--- src/rtl/load_sequencer.sv ---
// Operator-driven sequencer for the operand/opcode MUX: loads A, B and opcode
// from the switch bus on button presses, runs the UC with a timeout, writes back.
//
// state   | code | meaning
// IDLE    |  0   | waiting for first press
// LOAD_A  |  1   | press captures switches into A
// LOAD_B  |  2   | press captures switches into B
// LOAD_OP |  3   | press captures switches into opcode
// EXEC    |  4   | one-cycle UC start
// WAIT    |  5   | waiting for aluDone, bounded by TIMEOUT
// WB      |  6   | one-cycle write-back of tempRegA into A
// SHOW    |  7   | result displayed, press starts the next operation
module load_sequencer #(
    parameter int TIMEOUT = 15,
    parameter int TW      = 4,
    parameter bit CHAIN   = 1'b1
) (
    input  logic       clock,
    input  logic       resetN,
    input  logic       enter,
    input  logic       abort,
    input  logic       aluDone,
    output logic [1:0] seletor,
    output logic       enable,
    output logic       start,
    output logic       flagUC,
    output logic       busy,
    output logic       timeout,
    output logic [2:0] state
);

    typedef enum logic [2:0] {
        IDLE    = 3'd0,
        LOAD_A  = 3'd1,
        LOAD_B  = 3'd2,
        LOAD_OP = 3'd3,
        EXEC    = 3'd4,
        WAIT    = 3'd5,
        WB      = 3'd6,
        SHOW    = 3'd7
    } state_t;

    localparam logic [TW-1:0] LAST = TW'(TIMEOUT - 1);

    state_t        st;
    logic          s1, s2, prev;
    logic          press;
    logic          chain_ok;
    logic [TW-1:0] count;

    // two-flop synchronizer plus edge detect: one press per rising edge of enter
    assign press = s2 & ~prev;

    always_ff @(posedge clock or negedge resetN) begin
        if (!resetN) begin
            s1       <= 1'b0;
            s2       <= 1'b0;
            prev     <= 1'b0;
            st       <= IDLE;
            count    <= '0;
            timeout  <= 1'b0;
            chain_ok <= 1'b0;
        end else begin
            s1   <= enter;
            s2   <= s1;
            prev <= s2;
            if (abort) begin
                st    <= IDLE;
                count <= '0;
            end else begin
                case (st)
                    IDLE: if (press) begin
                        st      <= LOAD_A;
                        timeout <= 1'b0;
                    end
                    LOAD_A:  if (press) st <= LOAD_B;
                    LOAD_B:  if (press) st <= LOAD_OP;
                    LOAD_OP: if (press) st <= EXEC;
                    EXEC: begin
                        st    <= WAIT;
                        count <= '0;
                    end
                    WAIT: begin
                        if (aluDone) begin
                            st    <= WB;
                            count <= '0;
                        end else if (count == LAST) begin
                            st       <= IDLE;
                            count    <= '0;
                            timeout  <= 1'b1;
                            chain_ok <= 1'b0;
                        end else begin
                            count <= count + TW'(1);
                        end
                    end
                    WB: begin
                        st       <= SHOW;
                        chain_ok <= 1'b1;
                    end
                    SHOW: if (press) st <= (CHAIN && chain_ok) ? LOAD_B : LOAD_A;
                    default: st <= IDLE;
                endcase
            end
        end
    end

    always_comb begin
        seletor = 2'd3;
        case (st)
            LOAD_A:  seletor = 2'd0;
            LOAD_B:  seletor = 2'd1;
            LOAD_OP: seletor = 2'd2;
            EXEC:    seletor = 2'd2;
            WB:      seletor = 2'd0;
            default: seletor = 2'd3;
        endcase
    end

    // MUX write happens on the same edge that advances the load state
    assign enable = press & ~abort & ((st == LOAD_A) | (st == LOAD_B) | (st == LOAD_OP));
    assign start  = (st == EXEC);
    assign flagUC = (st == WB);
    assign busy   = (st == EXEC) | (st == WAIT) | (st == WB);
    assign state  = st;

endmodule

--- config.mk ---
export PLATFORM = ihp-sg13g2
export DESIGN_NAME = load_sequencer
export DESIGN_NICKNAME = d
export VERILOG_FILES = /design/src/rtl/load_sequencer.sv
export SDC_FILE = /design/constraint.sdc
export NUM_CORES = 1
export LEC_CHECK = 0
export BUFFER_PORTS_ARGS = -buffer_cell sg13g2_buf_2
export CAP_MARGIN = 0
export CORE_AREA = 35 35 98 101
export CTS_CLUSTER_DIAMETER = 60
export DETAILED_ROUTE_END_ITERATION = 12
export DIE_AREA = 0 0 133 136
export GPL_TIMING_DRIVEN = 0
export PLACE_DENSITY = 0.58
export SLEW_MARGIN = 20
export SYNTH_ARGS = -nofsm -noshare
export SYNTH_HDL_FRONTEND = slang
export SYNTH_SLANG_ARGS = --single-unit
--- constraint.sdc ---
create_clock -name clock -period 1.3 [get_ports clock]
set_clock_uncertainty 0.15 [all_clocks]
set_input_delay 0.39 -clock clock [delete_from_list [all_inputs] [get_ports clock]]
set_output_delay 0.39 -clock clock [all_outputs]
set_load 0.02 [all_outputs]
# --- After elaboration in Yosys (flattened, before gate mapping) ---
# Cells that the tools add are included.
totals:
  word_cells: 65
  input_bits: 5
  out_inout_bits: 10
  regBits: 12
op_classes:
  reduce_logical: 9
  bitwise: 9
  eq_ne: 17
  addsub: 1
  n_mux: 22
op_table:
  columns: ["cell", "n"]
  rows:
  - ["$mux 3", 8]
  - ["$pmux 3 s8", 1]
  - ["$ne 3x3->1 const B", 5]
  - ["$eq 3x3->1 const B", 4]
  - ["$mux 4", 3]
  - ["$pmux 4 s2", 1]
  - ["$eq 3x2->1 const B", 2]
  - ["$ne 2x2->1 const B", 3]
  - ["$pmux 2 s3", 1]
  - ["$reduce_and 6->1", 1]
  - ["$mux 1", 5]
  - ["$reduce_and 5->1", 1]
  - ["$add 4x1->4 const B", 1]
  - ["$eq 4x4->1 const B", 1]
  - ["$ne 4x4->1 const B", 1]
  - ["$or 1x1->1", 4]
  - ["$pmux 1 s2", 2]
  - ["$reduce_and 4->1", 1]
  - ["$reduce_bool 2->1", 2]
  - ["$reduce_or 2->1", 2]
  - ["$and 1x1->1", 3]
  - ["$eq 3x1->1 const B", 1]
  - ["$logic_not 3->1", 1]
  - ["$reduce_bool 3->1", 1]
  - ["2 further kinds", 3]

# --- Logic depth before layout (Yosys ltp) ---
# Gate-level depths: netlist (run 1).
depth:
  depth_word: 5
  mapped_depth: 5
  mapped_depth_nobuf: 4

# --- Least setup slack after synthesis (run 1) ---
# OpenSTA, ideal clock, no wires.
synth_timing:
  kind: "input -> output"
  from: "input port abort"
  to: "output port enable"
  cell_stages: 2
  arrival_ns: 0.863
  path_buffers: 1
  required_time_ns: 0.760
  slack_ns: -0.103
  path_cell_list: "buf_1 nor4_1"
synth_between:
  elab_chain_len: 3
synth_lines:
  columns: ["item", "line_no", "rtl"]
  rows:
  - ["start, declared", "21", "input logic abort,"]
  - ["$not 1->1 (no source line)", null, null]
  - ["$and 1x1->1 (2 in a row)", "120", "assign enable = press & ~abort & ((st == LOAD_A) | (st == LOAD_B) | (st == LOAD_OP));"]
  - ["end, declared", "24", "output logic enable,"]
# Every way passes these cells.

# --- Worst setup path after layout (run 1) ---
layout_timing:
  from: "register st[0] (netlist: state[0])"
  to: "output port seletor[1]"
layout_between:
  elab_chain_len: 3
  word_cells_on_any_way: 8
  cone_classes: "eq/ne: 5; mux: 1; reduce/logical: 2"
layout_lines:
  columns: ["item", "line_no", "rtl"]
  rows:
  - ["start, declared", "45", "state_t st;"]
  - ["start signal, assigned", "100", "SHOW: if (press) st <= (CHAIN && chain_ok) ? LOAD_B : LOAD_A;"]
  - ["$eq 3x3->1, or another cell as far along", "109", "case (st)"]
  - ["$reduce_or 2->1 (no source line)", null, null]
  - ["$pmux 2 s3 *", "109", null]
  - ["end, declared", "23", "output logic [1:0] seletor,"]
# Mark *: on every way between the ends. The rest lies on a longest branch, timed or not.

==> impl_metrics.yaml, run 1 <==
status:
  status: "finished with violations"
  failed_checks: "setup timing"
timing:
  min_period_ps: 1410
  hold_ws_ps: 57.6
  fanout_violations: 0
  fin_crit_sh: 1.08
  slew_violations: 0
  fin_tns_setup_ps: -299
  layout_setup_ws_ps: -110
  finalSetupViolations: 7
  fmax_mhz: 709
  relSlewSlack: 0.870
  worst_pin_slew_ps: 325
  rsz0062_at_grt: "yes"
  final-hold-violation-count: 0
setup_path:
  cp_max_fo: 7
  critPathKind: "flip-flop to output port"
  slowest_delay_ps: 210
  cp-end-kind: "output port"
  r2r_cells: 12
  crit_required_ps: 760
  crit_slowest_cell: "dfrbpq_2"
  worst_ep_arrival_time_ps: 870
  path_cells: "buf_8, buf_16, nand2b_1, buf_1, nor2_2, nor2_2, buf_8"
  crit_path_start_kind: "flip-flop"
synthesis:
  yosys_warnings: 1
  syn_nets: 86
  syn_inst: 81
  synth_area_sq_mm: 0.00123
  synthDistinctLibCells: 22
  yosysSeqAreaShare: 0.479
  ys_seq_elements: 12
  syn_avg_cell_area_sq_um: 15.2
min_path:
  holdPathStages: 0
  hold_class: "flip-flop to flip-flop"
drt:
  metal2Wirelength_microns: 1730
  via_per_inst: 5.45
  drt-pass1-iter-count: 2
  route.detailed.drc: 0
  wirelength_microns: 3140
  wl_per_cell_microns: 24.9
  wl_metal4_microns: 45
  wl_metal3_microns: 1360
  initialDrtViolationCount: 28
  ant_nets: 0
  vias: 687
place:
  place_ws_ps: -171
  dpl.hpwl_microns: 2040
  globalplace.congestion: 0.499
  port_buffers: 13
clock_network:
  clkLatencyLatePin_ps: 180
  cts_htree_levels: 1
  tritoncts: "done"
  path_clk_slew_ps: 80
  clock-sinks: 12
  cts_buffers: 3
  clockBufferDepth: 2
  cts-root-buf: "buf_2"
  hold_buffers: 0
grt:
  grt_pass1_wl_microns: 4620
  grt_max_degree: 9
  grt_pass1_vias: 736
  grt_overflow: 0
  antenna_found_initial: 0
  grt_usage: 0.0231
finish:
  fill_cells: 248
  syn_to_final_growth_pct: 48.9
  drive_gt1_frac: 0.317
  layout_common_cells: "buf_1 (22), buf_2 (17), a21oi_1 (11)"
  antenna_cells: 0
  final_common_cell: "buf_1"
  fin_nets: 133
  utilization: 0.481
pwr:
  ir_drop_mv: 3.31
  p_per_area_mw_per_mm2: 398
  p_leak_nw: 133
floorplan:
  dieArea_sq_mm: 0.0181
  start_util: 0.323
  io_pins: 15
  core_area_sq_mm: 0.00380
  tap_cells: 0
  num_rows: 16
  die_w_microns: 133
  die_height_microns: 136
job:
  maxCapViolCount: 0
-- area by class of cell --
class	count	area (sq um)	area share
buffer	4	79.8	0.0437
timing repair buffer	42	486	0.266
multi-input combinational	63	626	0.342
inverter	2	16.3	0.00893
sequential	12	593	0.324
clock buffer	3	27.2	0.0149
-- sequential cells by signal (all words and copies together), names as in the netlist --
register and cells:
timeout 1, prev 1, s2 1, count 4
state 3, chain_ok 1, s1 1
-- worst max-delay path: cells and delay by family, from the launching register on --
family / cells / cell delay [ps]
buffers and inverters: 4 / 310
DFF: 1 / 210
and+or+nand+nor: 3 / 180
-- cell usage after synthesis --
master / n / share of area
dfrbpq_1: 12 / 0.48
a21oi_1: 11 / 0.081
nor2_1: 10 / 0.059
nand2_1: 6 / 0.035
nand2b_1: 6 / 0.044
o21ai_1: 5 / 0.037
nor2b_1: 4 / 0.030
and2_1: 3 / 0.022
nand3_1: 3 / 0.022
nor3_1: 3 / 0.022
nor4_1: 3 / 0.027
a21o_1: 2 / 0.021
buf_1: 2 / 0.012
buf_2: 2 / 0.015
nand3b_1: 2 / 0.021
and3_1: 1 / 0.010
inv_1: 1 / 0.0044
inv_4: 1 / 0.0089
nand2b_2: 1 / 0.012
nand4_1: 1 / 0.0089
nor4_2: 1 / 0.018
xnor2_1: 1 / 0.012
-- logic make-up after synthesis --
kind of cell | share of synthesized area
and+or+nand+nor | 0.331
AOI/OAI and AO/OA | 0.139
DFF | 0.479
buffers and inverters | 0.0399
xor gates and xnor gates | 0.0118
-- power by group --
part           internal (W)  switching, W
Sequential         0.000501    0.00000303
Clock             0.0000464     0.0000801
Combinational     0.0000524     0.0000449
Total              0.000600      0.000128
-- metal layers --
layer	GRT usage	part of all wire
Metal4	0	0.014
Metal5	0	0
Metal2	0.0525	0.55
Metal3	0.0412	0.43
-- path summary, 6_finish.rpt --
path,end,start,slack [ps]
worst min register to register,s2,s1,60
worst max-delay path,seletor[1],state[0],-110
max in group asynchronous,count[1],resetN,490
worst max register to register,state[2],state[0],0
min in group asynchronous,state[2],resetN,370
worst min-delay path,s2,s1,60
-- per-stage QoR --
step	power [W]	cells	area (sq um)
2_1_floorplan	0.000544	81	1240
3_3_place_gp	0.000566	94	1360
3_5_place_dp	0.000570	101	1410
4_1_cts	0.000717	121	1740
5_1_grt	0.000749	126	1830
6_report	0.000728	126	1830
-- repair_timing --
action                     CTS  global route
setup endpoints to repair    6             8
pin swaps                    4             7
resized for setup           26             9
setup buffers               17             7
(Power assumes the default switching activity.)
==> run 2, diff against run 1 <==
==> constraint.sdc (replaced) <==
create_clock -name clock -period 1.3 [get_ports clock]
set_clock_uncertainty 0.15 [all_clocks]
set_input_delay 0.39 -clock clock [delete_from_list [all_inputs] [get_ports clock]]
set_output_delay 0.39 -clock clock [all_outputs]
set_load 0.01 [all_outputs]
==> impl_metrics.yaml, run 2 (synthesized netlist as in run 1, its figures left out) <==
clock_network:
  hold_buffers: 0
  cts_buffers: 3
  path_clk_slew_ps: 70
  clockBufferDepth: 2
  cts-root-buf: "buf_2"
  clock-sinks: 12
  cts_htree_levels: 1
  clkLatencyLatePin_ps: 170
  tritoncts: "done"
floorplan:
  tap_cells: 0
  num_rows: 16
  start_util: 0.323
  die_height_microns: 136
  die_w_microns: 133
  dieArea_sq_mm: 0.0181
  core_area_sq_mm: 0.00380
  io_pins: 15
timing:
  layout_setup_ws_ps: -72.5
  fin_tns_setup_ps: -217
  fin_crit_sh: 1.06
  fmax_mhz: 729
  worst_pin_slew_ps: 361
  rsz0062_at_grt: "yes"
  final-hold-violation-count: 0
  fanout_violations: 0
  min_period_ps: 1370
  relSlewSlack: 0.856
  hold_ws_ps: 59.0
  slew_violations: 0
  finalSetupViolations: 6
finish:
  final_area_sq_mm: 0.00184
  final_common_cell: "buf_1"
  layout_common_cells: "buf_1 (21), buf_2 (18), a21oi_1 (11)"
  top_register: "count"
  antenna_cells: 0
  largest_reg_flops: 4
  syn_to_final_growth_pct: 50.1
  fill_cells: 235
  fin_nets: 133
  fin_cells: 126
  drive_gt1_frac: 0.310
  utilization: 0.485
setup_path:
  crit_start: "state[2]"
  reg2reg_from: "count[0]"
  crit_path_start_kind: "flip-flop"
  critPathKind: "flip-flop to output port"
  cp_max_fo: 8
  worst_ep_arrival_time_ps: 830
  cp-end-kind: "output port"
  crit_required_ps: 760
grt:
  grt_pass1_vias: 689
  antenna_found_initial: 0
  grt_pass1_wl_microns: 4500
  grt_overflow: 0
  grt_max_degree: 9
  grt_usage: 0.0231
place:
  placed_area_sq_mm: 0.00140
  dpl.cell_count: 101
  port_buffers: 13
  globalplace.congestion: 0.506
  dpl.hpwl_microns: 2070
drt:
  wl_per_cell_microns: 25.3
  drt-pass1-iter-count: 4
  ant_nets: 0
  vias: 721
  initialDrtViolationCount: 26
  via_per_inst: 5.72
  wirelength_microns: 3190
  route.detailed.drc: 0
min_path:
  hold_class: "flip-flop to flip-flop"
  worstHoldStart: "s1"
pwr:
  p_leak_nw: 135
  p_sw_w: 0.000122
  clkPwrFrac: 0.173
  p_per_area_mw_per_mm2: 393
  comb_power_share: 0.131
  p_int_w: 0.000601
  seqPwrFrac: 0.696
  ir_drop_mv: 2.51
  switching_share: 0.169
job:
  maxCapViolCount: 0
status:
  status: "finished with violations"
  failed_checks: "setup timing"
run 2: metal layers:
layer	wire (microns)	global-route usage
Metal5	0	0
Metal4	55	0
Metal3	1410	0.0387
Metal2	1720	0.0555
run 2: area by class of cell:
| cell class | count | area, sq um | area share |
|---|---|---|---|
| inverter | 2 | 16.3 | 0.00886 |
| timing repair buffer | 42 | 510 | 0.277 |
| buffer | 4 | 79.8 | 0.0433 |
| multi-input combinational | 63 | 617 | 0.335 |
| sequential | 12 | 593 | 0.322 |
| clock buffer | 3 | 27.2 | 0.0148 |
run 2: worst max-delay path, stage by stage (launching register included):
cell,delay [ps]
dfrbpq_2,230
buf_8,90
buf_16,70
nor4_2,140
buf_2,120
run 2: power by group through the flow:
| stage | logic, W | registers [W] | clock network, W |
|---|---|---|---|
| after CTS | 0.0000839 | 0.000504 | 0.000127 |
| final | 0.0000945 | 0.000504 | 0.000125 |
| after floorplan | 0.0000264 | 0.000513 | 0 |
| after global placement | 0.0000486 | 0.000513 | 0 |
| after detailed placement | 0.0000522 | 0.000513 | 0 |
| after global routing | 0.000102 | 0.000503 | 0.000141 |
run 2: timing repair:
action,CTS,global route
pin swaps,4,2
resized for setup,29,7
setup buffers,13,9
endpoints found under the setup margin,6,6
run 2: stage by stage:
step	power [W]	worst slack [ps]
3_3_place_gp	0.000561	-106
2_1_floorplan	0.000540	16.7
6_report	0.000724	-72.5
3_5_place_dp	0.000565	-222
4_1_cts	0.000714	-79.2
5_1_grt	0.000746	-130
run 2: path summary, 6_finish.rpt:
kind,slack [ps],cells past startpoint,to
setup / recovery,-70,4,enable
hold / removal,60,0,s2
setup reg to reg,100,4,timeout
hold reg to reg,60,0,s2
max in group asynchronous,480,2,state[0]
min in group asynchronous,400,2,state[1]
==> run 3, diff against run 2 <==
--- a/config.mk
+++ b/config.mk
@@ -5,6 +5,7 @@
 export SDC_FILE = /design/constraint.sdc
 export NUM_CORES = 1
 export LEC_CHECK = 0
+export ABC_AREA = 1
 export BUFFER_PORTS_ARGS = -buffer_cell sg13g2_buf_2
 export CAP_MARGIN = 0
 export CORE_AREA = 35 35 98 101
==> impl_metrics.yaml, run 3 <==
setup_path:
  crit_required_ps: 760
  reg2reg_to: "state[1]"
  crit_path_start_kind: "flip-flop"
  cp_max_fo: 8
  worst_ep_arrival_time_ps: 770
  critPathKind: "flip-flop to output port"
  r2r_cells: 8
  r2r_slack_ps: 110
  reg2reg_from: "state[0]"
  cp-end-kind: "output port"
pwr:
  p_per_area_mw_per_mm2: 639
  ir_drop_mv: 5.34
  p_leak_nw: 146
synthesis:
  synth_common_cells: "nand2_1 (21), inv_1 (14), dfrbpq_1 (12)"
  syn_nets: 95
  synth_area_leaders: "dfrbpq_1 (47%), nand2_1 (12%), a21oi_1 (6.5%)"
  synthDistinctLibCells: 15
  yosysSeqAreaShare: 0.468
  ys_seq_elements: 12
  synth_top_cell_by_area: "dfrbpq_1"
  yosys_warnings: 1
  synth_area_sq_mm: 0.00126
  syn_inst: 90
  synthFlopType: "dfrbpq_1"
  syn_avg_cell_area_sq_um: 14.0
  post-synth-top-count-cell: "nand2_1"
  yosysTopAreaCellShare: 0.468
clock_network:
  clkLatencyLatePin_ps: 170
  cts-root-buf: "buf_2"
  clock-sinks: 12
  clockBufferDepth: 2
  cts_buffers: 3
  cts_htree_levels: 1
  tritoncts: "done"
  hold_buffers: 0
  path_clk_slew_ps: 70
status:
  failed_checks: "setup timing"
  status: "finished with violations"
timing:
  min_period_ps: 1310
  worst_pin_slew_ps: 238
  layout_setup_ws_ps: -9.50
  relSlewSlack: 0.905
  fanout_violations: 0
  fin_crit_sh: 1.01
  rsz0062_at_grt: "yes"
  final-hold-violation-count: 0
  slew_violations: 0
  finalSetupViolations: 1
  fin_tns_setup_ps: -9.50
  fmax_mhz: 764
  hold_ws_ps: 53.4
drt:
  ant_nets: 0
  initialDrtViolationCount: 24
  wl_per_cell_microns: 21.6
  via_per_inst: 5.03
  vias: 604
  route.detailed.drc: 0
  wirelength_microns: 2590
  drt-pass1-iter-count: 4
floorplan:
  die_height_microns: 136
  start_util: 0.330
  io_pins: 15
  tap_cells: 0
  core_area_sq_mm: 0.00380
  num_rows: 16
  dieArea_sq_mm: 0.0181
  die_w_microns: 133
finish:
  fill_cells: 255
  layout_common_cells: "nand2_1 (18), buf_2 (18), inv_1 (12), buf_1 (12)"
  largest_reg_flops: 4
  top_register: "count"
  antenna_cells: 0
  syn_to_final_growth_pct: 24.7
  drive_gt1_frac: 0.317
  fin_nets: 127
grt:
  busiest_layer: "Metal2"
  globalRoutemetal2Util: 0.0451
  grt_overflow: 0
  gr-usage-metal4: 0
  gr-usage-metal3: 0.0356
  antenna_found_initial: 0
  grt_max_degree: 9
  grt_usage: 0.0199
  grt_pass1_vias: 625
  grt_pass1_wl_microns: 3900
place:
  globalplace.congestion: 0.497
  port_buffers: 14
  dpl.hpwl_microns: 2030
min_path:
  hold_class: "flip-flop to flip-flop"
  min_to: "s2"
  holdPathStages: 0
  worstHoldStart: "s1"
job:
  maxCapViolCount: 0
run 3: cell types whose count changed in the layout (fill, tap and decap cells not counted), moves of 4 or more:
cell and change:
buf_1 -9, buf_8 -6, inv_1 +11, nand2_1 +13
nand2_2 +4, nand2b_1 -6, nand3_1 +6
run 3: layout make-up:
cell class                      count  area, sq um  share of cell area
Inverter                           16          105              0.0672
Timing Repair Buffer               29          292               0.187
Clock buffer                        3         27.2              0.0174
Sequential cell                    12          593               0.379
Multi-Input combinational cell     60          548               0.350
run 3: worst max-delay path by stage:
stage	from	to	slack (ps)	depth (start not counted)
CTS	state[0]	seletor[1]	-30	5
global route	state[2]	enable	-70	4
detailed placement	state[0]	seletor[1]	-70	6
floorplan	abort	enable	160	3
finish	state[2]	enable	-10	4
global placement	abort	enable	-30	5
run 3: timing repair:
item	4_1_cts	5_1_grt
hold endpoints to repair	0	0
gates resized for setup	17	4
endpoints found under the setup margin	6	6
pin swaps	2	1
setup buffers	8	4
run 3: per-layer routing:
layer,up-vias,routed length [microns]
Metal4,0,23
Metal1,349,-
Metal2,251,1380
Metal3,4,1180
Metal5,-,0
run 3: critical path: stages, from the launching register on:
cell and delay, ps:
dfrbpq_2 220, buf_16 90, nand3b_1 130, nor2_2 70
buf_2 90
run 3: metrics by stage:
stage | total power (W) | worst slack, ps | utilization | cell area, sq um | cells
finish | 0.00100 | -9.50 | 0.412 | 1570 | 120
global placement | 0.000821 | -30.9 | 0.364 | 1380 | 104
CTS | 0.00101 | -28.8 | 0.409 | 1560 | 117
global route | 0.00105 | -66.0 | 0.412 | 1570 | 120
floorplan | 0.000733 | 157 | - | 1260 | 90
detailed placement | 0.000831 | -68.6 | 0.371 | 1410 | 108
run 3: logic make-up after synthesis:
group	Yosys count	share of synthesized area
AOI/OAI and AO/OA	12	0.0867
buffers and inverters	18	0.110
DFF	12	0.468
xor gates and xnor gates	3	0.0347
and+or+nand+nor	45	0.301
run 3: power breakdown:
group	switching (W)	internal (W)
sequential	0.0000340	0.000555
clock	0.0000723	0.0000462
combinational	0.000151	0.000141
total	0.000258	0.000742
